`config.mk`:
```
export PLATFORM = ihp-sg13g2
export DESIGN_NAME = rshift_seq_flat
export DESIGN_NICKNAME = d
export VERILOG_FILES = /design/src/rtl/rshift_seq_if.sv /design/src/rtl/rshift_seq.sv /design/src/flat_wrapper.sv
export SDC_FILE = /design/constraint.sdc
export NUM_CORES = 1
export LEC_CHECK = 0
export BUFFER_PORTS_ARGS = -buffer_cell sg13g2_buf_2
export CORE_UTILIZATION = 50
export CTS_BUF_LIST = sg13g2_buf_8
export CTS_CLUSTER_SIZE = 6
export DETAILED_ROUTE_END_ITERATION = 6
export HOLD_SLACK_MARGIN = 0.08
export PLACE_DENSITY = 0.82
export SYNTH_ARGS = -nofsm -noshare
export SYNTH_HDL_FRONTEND = slang
export SYNTH_SLANG_ARGS = --single-unit
```
`constraint.sdc`:
```
create_clock -name clk -period 1.69 [get_ports clk]
set_input_delay 0.2535 -clock clk [delete_from_list [all_inputs] [get_ports clk]]
set_output_delay 0.2535 -clock clk [all_outputs]
set_load 0.01 [all_outputs]
```
`src/rtl/rshift_seq_if.sv`:
```
// Handshake and data bundle between the ALU controller and the sequential
// right shifter.
//   start        controller -> shifter  request, sampled only while the shifter is idle
//   arith        controller -> shifter  1 = sign fill, 0 = zero fill
//   data_in      controller -> shifter  operand, captured on the accepted start
//   shift_amount controller -> shifter  shift distance, captured on the accepted start
//   busy         shifter -> controller  high while shifting
//   done         shifter -> controller  one-cycle pulse, data_out valid
//   data_out     shifter -> controller  result, held until the next completion
interface rshift_seq_if #(
   parameter int unsigned WIDTH   = 32,
   parameter int unsigned SHAMT_W = 6
);
   logic               start;
   logic               arith;
   logic [WIDTH-1:0]   data_in;
   logic [SHAMT_W-1:0] shift_amount;
   logic               busy;
   logic               done;
   logic [WIDTH-1:0]   data_out;

   modport master (
      output start, arith, data_in, shift_amount,
      input  busy, done, data_out
   );

   modport slave (
      input  start, arith, data_in, shift_amount,
      output busy, done, data_out
   );
endinterface

```
`src/rtl/rshift_seq.sv`:
```
// Multi-cycle right shifter (SRL/SRA) moving one bit position per clock.
// Ports:
//   clk  rising-edge clock
//   rst  asynchronous, active-high reset
//   bus  rshift_seq_if slave modport: start/arith/data_in/shift_amount in,
//        busy/done/data_out out
// An operation of distance n (clamped to WIDTH) takes n SHIFT cycles followed
// by a single DONE cycle; a zero distance goes straight from IDLE to DONE.
module rshift_seq #(
   parameter int unsigned WIDTH   = 32,
   parameter int unsigned SHAMT_W = 6
) (
   input logic         clk,
   input logic         rst,
   rshift_seq_if.slave bus
);

   localparam int unsigned CntW = $clog2(WIDTH + 1);
   // One extra bit so the clamp compare also works when 2**SHAMT_W == WIDTH.
   localparam logic [SHAMT_W:0] WidthAmt = (SHAMT_W + 1)'(WIDTH);

   localparam logic [1:0] StIdle  = 2'd0;
   localparam logic [1:0] StShift = 2'd1;
   localparam logic [1:0] StDone  = 2'd2;

   logic [1:0]       state_q, state_d;
   logic [WIDTH-1:0] shreg_q, shreg_d;
   logic [CntW-1:0]  cnt_q, cnt_d;
   logic             arith_q, arith_d;
   logic [WIDTH-1:0] data_out_q, data_out_d;

   logic [CntW-1:0]  cnt_init;
   logic [WIDTH-1:0] shifted;

   // Distances of WIDTH or more saturate to WIDTH shift cycles.
   always_comb begin
      if ({1'b0, bus.shift_amount} >= WidthAmt) begin
         cnt_init = CntW'(WIDTH);
      end else begin
         cnt_init = CntW'(bus.shift_amount);
      end
   end

   assign shifted = {(arith_q ? shreg_q[WIDTH-1] : 1'b0), shreg_q[WIDTH-1:1]};

   always_comb begin
      state_d    = state_q;
      shreg_d    = shreg_q;
      cnt_d      = cnt_q;
      arith_d    = arith_q;
      data_out_d = data_out_q;
      case (state_q)
         StIdle: begin
            if (bus.start) begin
               shreg_d = bus.data_in;
               arith_d = bus.arith;
               cnt_d   = cnt_init;
               if (cnt_init == '0) begin
                  state_d    = StDone;
                  data_out_d = bus.data_in;
               end else begin
                  state_d = StShift;
               end
            end
         end
         StShift: begin
            shreg_d = shifted;
            cnt_d   = cnt_q - CntW'(1);
            // Result is registered on the same edge that enters DONE.
            if (cnt_q == CntW'(1)) begin
               state_d    = StDone;
               data_out_d = shifted;
            end
         end
         StDone: begin
            state_d = StIdle;
         end
         default: begin
            state_d = StIdle;
         end
      endcase
   end

   always_ff @(posedge clk or posedge rst) begin
      if (rst) begin
         state_q    <= StIdle;
         shreg_q    <= '0;
         cnt_q      <= '0;
         arith_q    <= 1'b0;
         data_out_q <= '0;
      end else begin
         state_q    <= state_d;
         shreg_q    <= shreg_d;
         cnt_q      <= cnt_d;
         arith_q    <= arith_d;
         data_out_q <= data_out_d;
      end
   end

   assign bus.busy     = (state_q == StShift);
   assign bus.done     = (state_q == StDone);
   assign bus.data_out = data_out_q;

endmodule

```
`src/flat_wrapper.sv`:
```
// flat-port wrapper written by rule: the top's interface ports become plain ports
module rshift_seq_flat 
#(
   parameter int unsigned WIDTH   = 32,
   parameter int unsigned SHAMT_W = 6
)
  (clk, rst, bus_start, bus_arith, bus_data_in, bus_shift_amount, bus_busy, bus_done, bus_data_out);
  rshift_seq_if #(.WIDTH(WIDTH), .SHAMT_W(SHAMT_W)) bus_i ();
  input logic clk;
  input logic rst;
  input wire logic [$bits(bus_i.start)-1:0] bus_start;
  input wire logic [$bits(bus_i.arith)-1:0] bus_arith;
  input wire logic [$bits(bus_i.data_in)-1:0] bus_data_in;
  input wire logic [$bits(bus_i.shift_amount)-1:0] bus_shift_amount;
  output wire logic [$bits(bus_i.busy)-1:0] bus_busy;
  output wire logic [$bits(bus_i.done)-1:0] bus_done;
  output wire logic [$bits(bus_i.data_out)-1:0] bus_data_out;
  assign bus_i.start = bus_start;
  assign bus_i.arith = bus_arith;
  assign bus_i.data_in = bus_data_in;
  assign bus_i.shift_amount = bus_shift_amount;
  assign bus_busy = bus_i.busy;
  assign bus_done = bus_i.done;
  assign bus_data_out = bus_i.data_out;
  rshift_seq #(.WIDTH(WIDTH), .SHAMT_W(SHAMT_W)) u_core (.clk(clk), .rst(rst), .bus(bus_i));
endmodule
```
==> results.yml, run 1 <==
route:
  drt_iter0_drc: 186
  drcViolationCount: 0
  drt-vias-per-instance: 5.94
  dr.pass1.iters: 4
  totalWireLength_mm: 11.3
  antenna_left: 0
  routedWlPerCell_um: 25.7
  vias: 2601
timing:
  min_period_ns: 1.38
  rsz0062_at_grt: "no"
  fin_crit_sh_pct: 81.4
  tightest_slew_ns: 0.414
  skew_ns: 0.00319
  setup_viol: 0
  fanout_violations: 1
  drv_slew: 0
  hold_slack_ns: 0.219
  tns_ns: 0
  finalHoldViolCount: 0
  fmax_mhz: 727
  slew_headroom_pct: 83.5
clock_tree:
  cts_buffer_depth: 2
  cts_resized: 0
  holdBufCountCts: 0
  cts_htree_levels: 4
  path_clk_slew_ns: 0.03
  clock-sinks: 72
  insertion_delay_ns: 0.22
  postCtsSetupBuffers: 0
  root_buffer: "buf_8"
  cts_tree: "built"
  cts_buffers: 17
place:
  io_buffers: 75
  dpl.hpwl_mm: 8.80
  finalWeightedCongestion: 0.503
global_routing:
  grt_usage_pct: 7.92
  grt.busiest_layer: "Metal2"
  grt_max_degree: 17
  overflow: 0
  use_metal2_pct: 20.7
  antenna_found_initial: 0
  grt_pass1_wl_mm: 17.8
  metal3_usage_pct: 12.0
  grt_use_metal4_pct: 0
  grt_pass1_vias: 2729
floorplan:
  placementRows: 28
  die_area_um2: 20300
  start_util_pct: 51.1
  die_x_um: 143
  core_um2: 11300
  chipHeight_um: 143
  pin_count: 76
  nWellTaps: 0
synthesis:
  netlist_area_um2: 5790
  synth_top_area_share_pct: 61.0
  synth_top_area_cell: "dfrbpq_1"
  synth_area_leaders: "dfrbpq_1 (61%), o21ai_1 (6.4%), inv_1 (5.5%)"
  synth_most_common_cell: "dfrbpq_1"
  synth_cell_types: 27
  ys.flop_type: "dfrbpq_1"
  yosys_warnings: 1
  syn_nets: 364
  synthTopCellsByCount: "dfrbpq_1 (72), inv_1 (58), o21ai_1 (41)"
  syn-instance-count: 322
  synth-seq-cells: 72
  synth.avg_cell_area_um2: 18.0
  synth_seq_area_share_pct: 61.0
critical_path:
  cp.required_ns: 1.44
  r2r_cells: 7
  crit_slowest_cell: "dfrbpq_1"
  worstPathBufferInverterCount: 4
  cp_common_cell: "buf_1"
  cp_cell_sequence: "nand2b_2 > inv_2 > buf_1 > buf_1 > buf_2"
  critPathTopFamily: "buffers and inverters"
  crit_cells: 5
  crit_arrival_ns: 1.12
  end_kind: "output pin"
  path_class: "flop to output pin"
  max_stage_delay_ns: 0.22
  cp-start-kind: "flop"
  critPathMaxFanout: 8
flow_run:
  drv_cap: 0
cells_and_area:
  drive_above_1_share_pct: 23.3
  antenna_cells: 0
  nNetsFinal: 474
  nFillCells: 574
  syn_to_final_growth_pct: 20.6
status:
  violations: "max-fanout violations"
  outcome: "finished with violations"
power_and_ir_drop:
  ir_drop_mv: 15.4
  p_leak_nw: 319
  power.density_nw_per_um2: 976
  p_total_mw: 6.81
hold_path:
  hold_class: "input port to flop"
  holdPathStages: 2
[layer usage]
layer,wire [µm],part of all wire [%],vias to the layer above
Metal1,-,-,1363
Metal2,6160,55,1196
Metal3,4920,44,42
Metal4,189,1.7,0
Metal5,0,0,-
[cells in the final DEF, fill, tap and decap left out, drive strengths merged]
master and n:
a22oi 29, inv 67, nor3 2, a221oi 1
nand3b 1, dfrbpq 72, nand3 2, o21ai 41
nand4 2, nand2 29, nand2b 2, mux2 15
nor4 2, a21oi 31, nor2b 2, nor2 9
and2 4, buf 126, and3 1
[power by group]
| group | internal [mW] | switching (mW) |
|---|---|---|
| Combinational | 0.802 | 1.15 |
| Sequential | 3.42 | 0.235 |
| Clock | 0.745 | 0.460 |
[worst register-to-register path, stage delays in order, from the launching register on]
cell	delay, ns
dfrbpq_1	0.22
nand2b_2	0.12
inv_2	0.10
nand4_1	0.15
and2_1	0.18
buf_4	0.14
buf_1	0.13
a22oi_1	0.10
[cells by family (layout without fill, tap and decap cells)]
family | count (synthesis) | in the layout | synth area share [%]
flops | 72 | 72 | 61.0
simple gates | 56 | 56 | 8.12
compound gates | 102 | 102 | 17.1
mux | 15 | 15 | 4.70
buf+inv | 77 | 193 | 9.16
[final cells by class]
cell class / instances / area, µm² / area share (%)
flip-flops and latches: 72 / 3530 / 50.5
inverters: 59 / 325 / 4.65
clock buffers: 17 / 401 / 5.74
clock inverters: 8 / 43.5 / 0.624
repair buffers: 109 / 954 / 13.7
multi-input cells: 173 / 1730 / 24.8
[through the flow]
| stage | util [%] | setup slack (ns) | area [µm²] | std cells |
|---|---|---|---|---|
| global placement | 57.7 | 0.378 | 6540 | 413 |
| detailed placement | 57.7 | 0.310 | 6540 | 413 |
| floorplan | - | 0.604 | 5790 | 322 |
| finish | 61.6 | 0.315 | 6980 | 438 |
| CTS | 61.6 | 0.291 | 6980 | 438 |
| global route | 61.6 | 0.209 | 6980 | 438 |
[flip-flops by register name, indices dropped and copies added (netlist names)]
| register | count |
|---|---|
| u_core.cnt_q | 6 |
| u_core.arith_q | 1 |
| u_core.shreg_q | 31 |
| u_core.state_q | 2 |
| u_core.bus.data_out | 32 |
[path summary, 6_finish.rpt]
kind / startpoint / slack, ns / endpoint
worst min-delay path: bus_arith / 0.22 / u_core.arith_q
max in group asynchronous: rst / 0.87 / u_core.bus.data_out[8]
min in group asynchronous: rst / 0.30 / u_core.bus.data_out[18]
worst max-delay path: u_core.state_q[0] / 0.31 / bus_busy
worst max register to register: u_core.state_q[0] / 0.42 / u_core.bus.data_out[21]
worst min register to register: u_core.shreg_q[12] / 0.29 / u_core.shreg_q[12]
Note: power is estimated with default switching activity, not from simulation.
==> run 2, diff against run 1 <==
--- a/config.mk
+++ b/config.mk
@@ -6,12 +6,12 @@
 export NUM_CORES = 1
 export LEC_CHECK = 0
 export BUFFER_PORTS_ARGS = -buffer_cell sg13g2_buf_2
-export CORE_UTILIZATION = 50
+export CORE_UTILIZATION = 55
 export CTS_BUF_LIST = sg13g2_buf_8
 export CTS_CLUSTER_SIZE = 6
 export DETAILED_ROUTE_END_ITERATION = 6
 export HOLD_SLACK_MARGIN = 0.08
-export PLACE_DENSITY = 0.82
+export PLACE_DENSITY = 0.86
 export SYNTH_ARGS = -nofsm -noshare
 export SYNTH_HDL_FRONTEND = slang
 export SYNTH_SLANG_ARGS = --single-unit
==> constraint.sdc (replaced) <==
create_clock -name clk -period 1.3 [get_ports clk]
set_input_delay 0.195 -clock clk [delete_from_list [all_inputs] [get_ports clk]]
set_output_delay 0.195 -clock clk [all_outputs]
set_load 0.01 [all_outputs]
==> run 2 against run 1 <==
Against the previous run: the run still ends with max-fanout violations unresolved; critical path depth stayed put; count of clock-buffer cells in the layout is the same; cell count increased by 0.91%; design area grew 0.57%; worst setup slack worse by 0.21 ns; clock power rose by 30%; flip-flop and latch count is the same; total power increased by 31%; global-route usage is 0.66 points higher; sequential share of layout area shrank 0.29 points; sequential power rose by 31%; utilization grew 8.3 points; largest power group unchanged.
==> results.yml, run 2 (synthesis results as in run 1) <==
power_and_ir_drop:
  power.density_nw_per_um2: 1270
  p_leak_nw: 240
  p_total_mw: 8.91
  ir_drop_mv: 15.0
global_routing:
  grt_max_degree: 17
  overflow: 0
  antenna_found_initial: 0
  grt_pass1_vias: 2812
  grt_usage_pct: 8.59
  grt_pass1_wl_mm: 18.4
floorplan:
  die_x_um: 138
  core_um2: 10000
  chipHeight_um: 138
  pin_count: 76
  start_util_pct: 57.6
  placementRows: 26
  die_area_um2: 18900
  nWellTaps: 0
critical_path:
  cp.required_ns: 1.11
  path_class: "flop to output pin"
  critPathMaxFanout: 8
  crit_arrival_ns: 1.00
  cp-start-kind: "flop"
  end_kind: "output pin"
  r2r_cells: 5
cells_and_area:
  final_cells: 442
  antenna_cells: 0
  nNetsFinal: 478
  largest_reg_flops: 32
  layout_commonest_cell: "buf_2"
  nFillCells: 457
  drive_above_1_share_pct: 25.6
  final_cell_mix: "buf_2 (88), dfrbpq_1 (72), inv_1 (65), o21ai_1 (41), a21oi_1 (30)"
  syn_to_final_growth_pct: 21.3
route:
  dr.pass1.iters: 4
  drt-vias-per-instance: 6.09
  drt_iter0_drc: 168
  totalWireLength_mm: 11.6
  antenna_left: 0
  vias: 2690
  routedWlPerCell_um: 26.2
  drcViolationCount: 0
clock_tree:
  cts_buffer_depth: 2
  clock-sinks: 72
  path_clk_slew_ns: 0.03
  cts_resized: 0
  insertion_delay_ns: 0.22
  cts_buffers: 17
  cts_htree_levels: 4
  holdBufCountCts: 0
  postCtsSetupBuffers: 0
  cts_tree: "built"
  root_buffer: "buf_8"
place:
  io_buffers: 75
  dpl.hpwl_mm: 8.79
  finalWeightedCongestion: 0.503
  post-place-cells: 417
timing:
  tightest_slew_ns: 0.214
  rsz0062_at_grt: "no"
  fmax_mhz: 835
  fanout_violations: 1
  drv_slew: 0
  min_period_ns: 1.20
  slew_headroom_pct: 91.5
  fin_crit_sh_pct: 92.1
  finalHoldViolCount: 0
  setup_viol: 0
  tns_ns: 0
  skew_ns: 0.00649
status:
  violations: "max-fanout violations"
  outcome: "finished with violations"
hold_path:
  holdPathStages: 3
  hold_class: "input port to flop"
flow_run:
  drv_cap: 0
==> run 2: changes by cell type in the layout (fill, tap and decap cells not counted), sizes merged <==
cell and delta:
buf +4
==> run 2: power breakdown <==
part / total (mW) / internal [mW] / switching (mW)
sequential: 4.78 / 4.45 / 0.328
combinational: 2.57 / 1.06 / 1.52
clock: 1.56 / 0.968 / 0.592
==> run 2: routing by layer <==
| layer | routed length (µm) | global-route usage [%] | vias to the layer above |
|---|---|---|---|
| Metal2 | 6130 | 23.0 | 1202 |
| Metal5 | 41 | 0 | - |
| Metal3 | 4730 | 12.4 | 119 |
| Metal4 | 653 | 0.317 | 4 |
| Metal1 | - | - | 1365 |
==> run 2: critical path, stage by stage, from the launching register on <==
cell and delay [ns]:
dfrbpq_1 0.23, nand2b_2 0.08, inv_2 0.11, buf_2 0.14, buf_1 0.11, buf_2 0.10
==> run 2: final timing paths <==
path	from	endpoint	slack (ns)
hold / removal	bus_data_in[31]	u_core.shreg_q[31]	0.16
min in group asynchronous	rst	u_core.shreg_q[26]	0.25
setup reg to reg	u_core.cnt_q[2]	u_core.bus.data_out[19]	0.15
max in group asynchronous	rst	u_core.shreg_q[23]	0.63
setup / recovery	u_core.state_q[0]	bus_busy	0.10
hold reg to reg	u_core.shreg_q[6]	u_core.shreg_q[6]	0.29
==> run 2: cell type report <==
class | instances | area [µm²] | share of cell area, %
multi-input cells | 173 | 1730 | 24.7
flip-flops and latches | 72 | 3530 | 50.2
inverters | 59 | 325 | 4.63
clock inverters | 8 | 43.5 | 0.620
repair buffers | 113 | 994 | 14.2
clock buffers | 17 | 401 | 5.71
==> run 2: through the flow <==
step	area [µm²]	utilization (%)	hold slack, ns	setup WS (ns)
final	7020	69.9	0.162	0.102
after global routing	7020	69.9	0.159	0.0234
after CTS	7020	69.9	0.153	0.0579
after detailed placement	6580	65.4	0.284	0.0759
after global placement	6580	65.4	0.279	0.137
after floorplan	5790	-	0.269	0.272
==> run 3, diff against run 2 <==
--- a/config.mk
+++ b/config.mk
@@ -6,12 +6,13 @@
 export NUM_CORES = 1
 export LEC_CHECK = 0
 export BUFFER_PORTS_ARGS = -buffer_cell sg13g2_buf_2
-export CORE_UTILIZATION = 55
+export CORE_UTILIZATION = 50
 export CTS_BUF_LIST = sg13g2_buf_8
 export CTS_CLUSTER_SIZE = 6
 export DETAILED_ROUTE_END_ITERATION = 6
 export HOLD_SLACK_MARGIN = 0.08
-export PLACE_DENSITY = 0.86
+export MAX_ROUTING_LAYER = Metal4
+export PLACE_DENSITY = 0.82
 export SYNTH_ARGS = -nofsm -noshare
 export SYNTH_HDL_FRONTEND = slang
 export SYNTH_SLANG_ARGS = --single-unit
==> constraint.sdc (replaced) <==
create_clock -name clk -period 1 [get_ports clk]
set_input_delay 0.15 -clock clk [delete_from_list [all_inputs] [get_ports clk]]
set_output_delay 0.15 -clock clk [all_outputs]
set_load 0.01 [all_outputs]
==> run 3 against run 2 <==
Against the previous run: the flow finishes with violations (max-fanout violations, negative setup slack); combinational power increased by 60%; sequential share of layout area fell by 3.8 points; clock power grew 31%; hold slack got worse by 0.053 ns; routed wire length increased by 0.23%; clock skew is 0.0028 ns lower; sequential power increased by 29%; non-clock buffer count increased by 22; worst setup slack lost 0.12 ns; critical path type is now flop to flop.
==> results.yml, run 3 (synthesis results as in run 1) <==
power_and_ir_drop:
  p_leak_nw: 293
  combinationalPowerShare_pct: 33.2
  power.internal_mw: 9.07
  p_sw_mw: 3.26
  seqPwrFrac_pct: 50.2
  power.density_nw_per_um2: 1620
  ir_drop_mv: 14.0
  p_clk_share_pct: 16.6
  switching_share_pct: 26.5
cells_and_area:
  drive_above_1_share_pct: 29.5
  nNetsFinal: 500
  final_cells: 464
  final_cell_mix: "buf_2 (84), dfrbpq_1 (69), inv_1 (65), o21ai_1 (41), a21oi_1 (30)"
  finalInstanceArea_um2: 7610
  syn_to_final_growth_pct: 31.5
  largest_reg_flops: 32
  layout_commonest_cell: "buf_2"
  antenna_cells: 0
floorplan:
  chipHeight_um: 143
  nWellTaps: 0
  pin_count: 76
  start_util_pct: 51.1
  core_um2: 11300
  die_area_um2: 20300
  die_x_um: 143
  placementRows: 28
route:
  antenna_left: 0
  wl_metal3_mm: 5.00
  drt_iter0_drc: 180
  routedWlPerCell_um: 25.0
  routedLengthmetal2_mm: 6.14
  dr.pass1.iters: 4
  wl_metal4_um: 451
  totalWireLength_mm: 11.6
  vias: 2711
  drcViolationCount: 0
  drt-vias-per-instance: 5.84
timing:
  tightest_slew_ns: 0.245
  fanout_violations: 1
  min_period_ns: 1.02
  setup_viol: 9
  finalHoldViolCount: 0
  skew_ns: 0.00367
  rsz0062_at_grt: "yes"
  layout_setup_ws_ns: -0.0167
  hold_slack_ns: 0.109
  fmax_mhz: 984
  tns_ns: -0.0629
  slew_headroom_pct: 90.2
  drv_slew: 0
  fin_crit_sh_pct: 102
global_routing:
  grt_usage_pct: 11.2
  grt_max_degree: 17
  grt_pass1_wl_mm: 18.2
  antenna_found_initial: 0
  overflow: 0
  grt_pass1_vias: 2843
clock_tree:
  cts_tree: "built"
  path_clk_slew_ns: 0.03
  clock-sinks: 72
  cts_buffers: 17
  cts_htree_levels: 4
  root_buffer: "buf_8"
  cts_buffer_depth: 2
  insertion_delay_ns: 0.23
critical_path:
  path_class: "flop to flop"
  critPathMaxFanout: 8
  r2r_cells: 6
  cp-start-kind: "flop"
  crit_arrival_ns: 1.11
  end_kind: "flop"
  cp.required_ns: 1.09
place:
  post-place-cells: 436
  post-place-ws_ns: -0.117
  finalWeightedCongestion: 0.625
  dpl.hpwl_mm: 9.05
  placed_area_um2: 6890
  io_buffers: 75
hold_path:
  hold_class: "input port to flop"
  holdPathStages: 3
status:
  outcome: "finished with violations"
  violations: "max-fanout violations, negative setup slack"
flow_run:
  drv_cap: 0
==> run 3: final cells by class <==
| cell class | instances | area [µm²] |
|---|---|---|
| Clock buffer | 17 | 401 |
| Clock inverter | 8 | 43.5 |
| Fill cell | 539 | 3720 |
| Inverter | 59 | 328 |
| Multi-Input combinational cell | 173 | 1740 |
| Sequential cell | 72 | 3530 |
| Timing Repair Buffer | 135 | 1570 |
==> run 3: critical path, cell delays in order (launching register included) <==
cell and delay, ns:
dfrbpq_2 0.19, nor3_2 0.15, nand4_1 0.14, and2_2 0.14
buf_8 0.10, buf_16 0.08, a22oi_1 0.08
==> run 3: layer usage <==
metal | global-route usage [%] | share of wire [%] | up-vias
Metal5 | - | 0 | -
Metal2 | 20.7 | 53 | 1225
Metal3 | 12.4 | 43 | 75
Metal1 | - | - | 1411
Metal4 | 0.184 | 3.9 | 0
==> run 3: path summary, 6_finish.rpt <==
| kind | to | slack, ns | startpoint |
|---|---|---|---|
| setup / recovery | u_core.bus.data_out[16] | -0.02 | u_core.cnt_q[3] |
| hold / removal | u_core.shreg_q[31] | 0.11 | bus_data_in[31] |
| setup reg to reg | u_core.bus.data_out[16] | -0.02 | u_core.cnt_q[3] |
| hold reg to reg | u_core.shreg_q[12] | 0.29 | u_core.shreg_q[12] |
| max in group asynchronous | u_core.bus.data_out[10] | 0.46 | rst |
| min in group asynchronous | u_core.shreg_q[25] | 0.20 | rst |
==> run 3: power by group through the flow <==
stage	clock [mW]	sequential [mW]	combinational (mW)
after floorplan	0	6.24	2.08
after global placement	0	6.17	3.49
after detailed placement	0	6.21	3.63
after CTS	2.08	6.18	3.73
after global routing	2.20	6.29	4.53
final	2.05	6.18	4.10
==> run 3: through the flow <==
step / total power, mW / utilization (%)
2_1_floorplan: 8.32 / -
3_3_place_gp: 9.66 / 60.8
3_5_place_dp: 9.84 / 60.8
4_1_cts: 12.0 / 65.2
5_1_grt: 13.0 / 67.2
6_report: 12.3 / 67.2
==> run 3: repair_timing <==
item | 4_1_cts | 5_1_grt
pin swaps | 4 | 23
hold buffers | 0 | 0
setup endpoints to repair | 27 | 45
resized for setup | 7 | 24
setup buffers | 2 | 1
cloned | 0 | 0
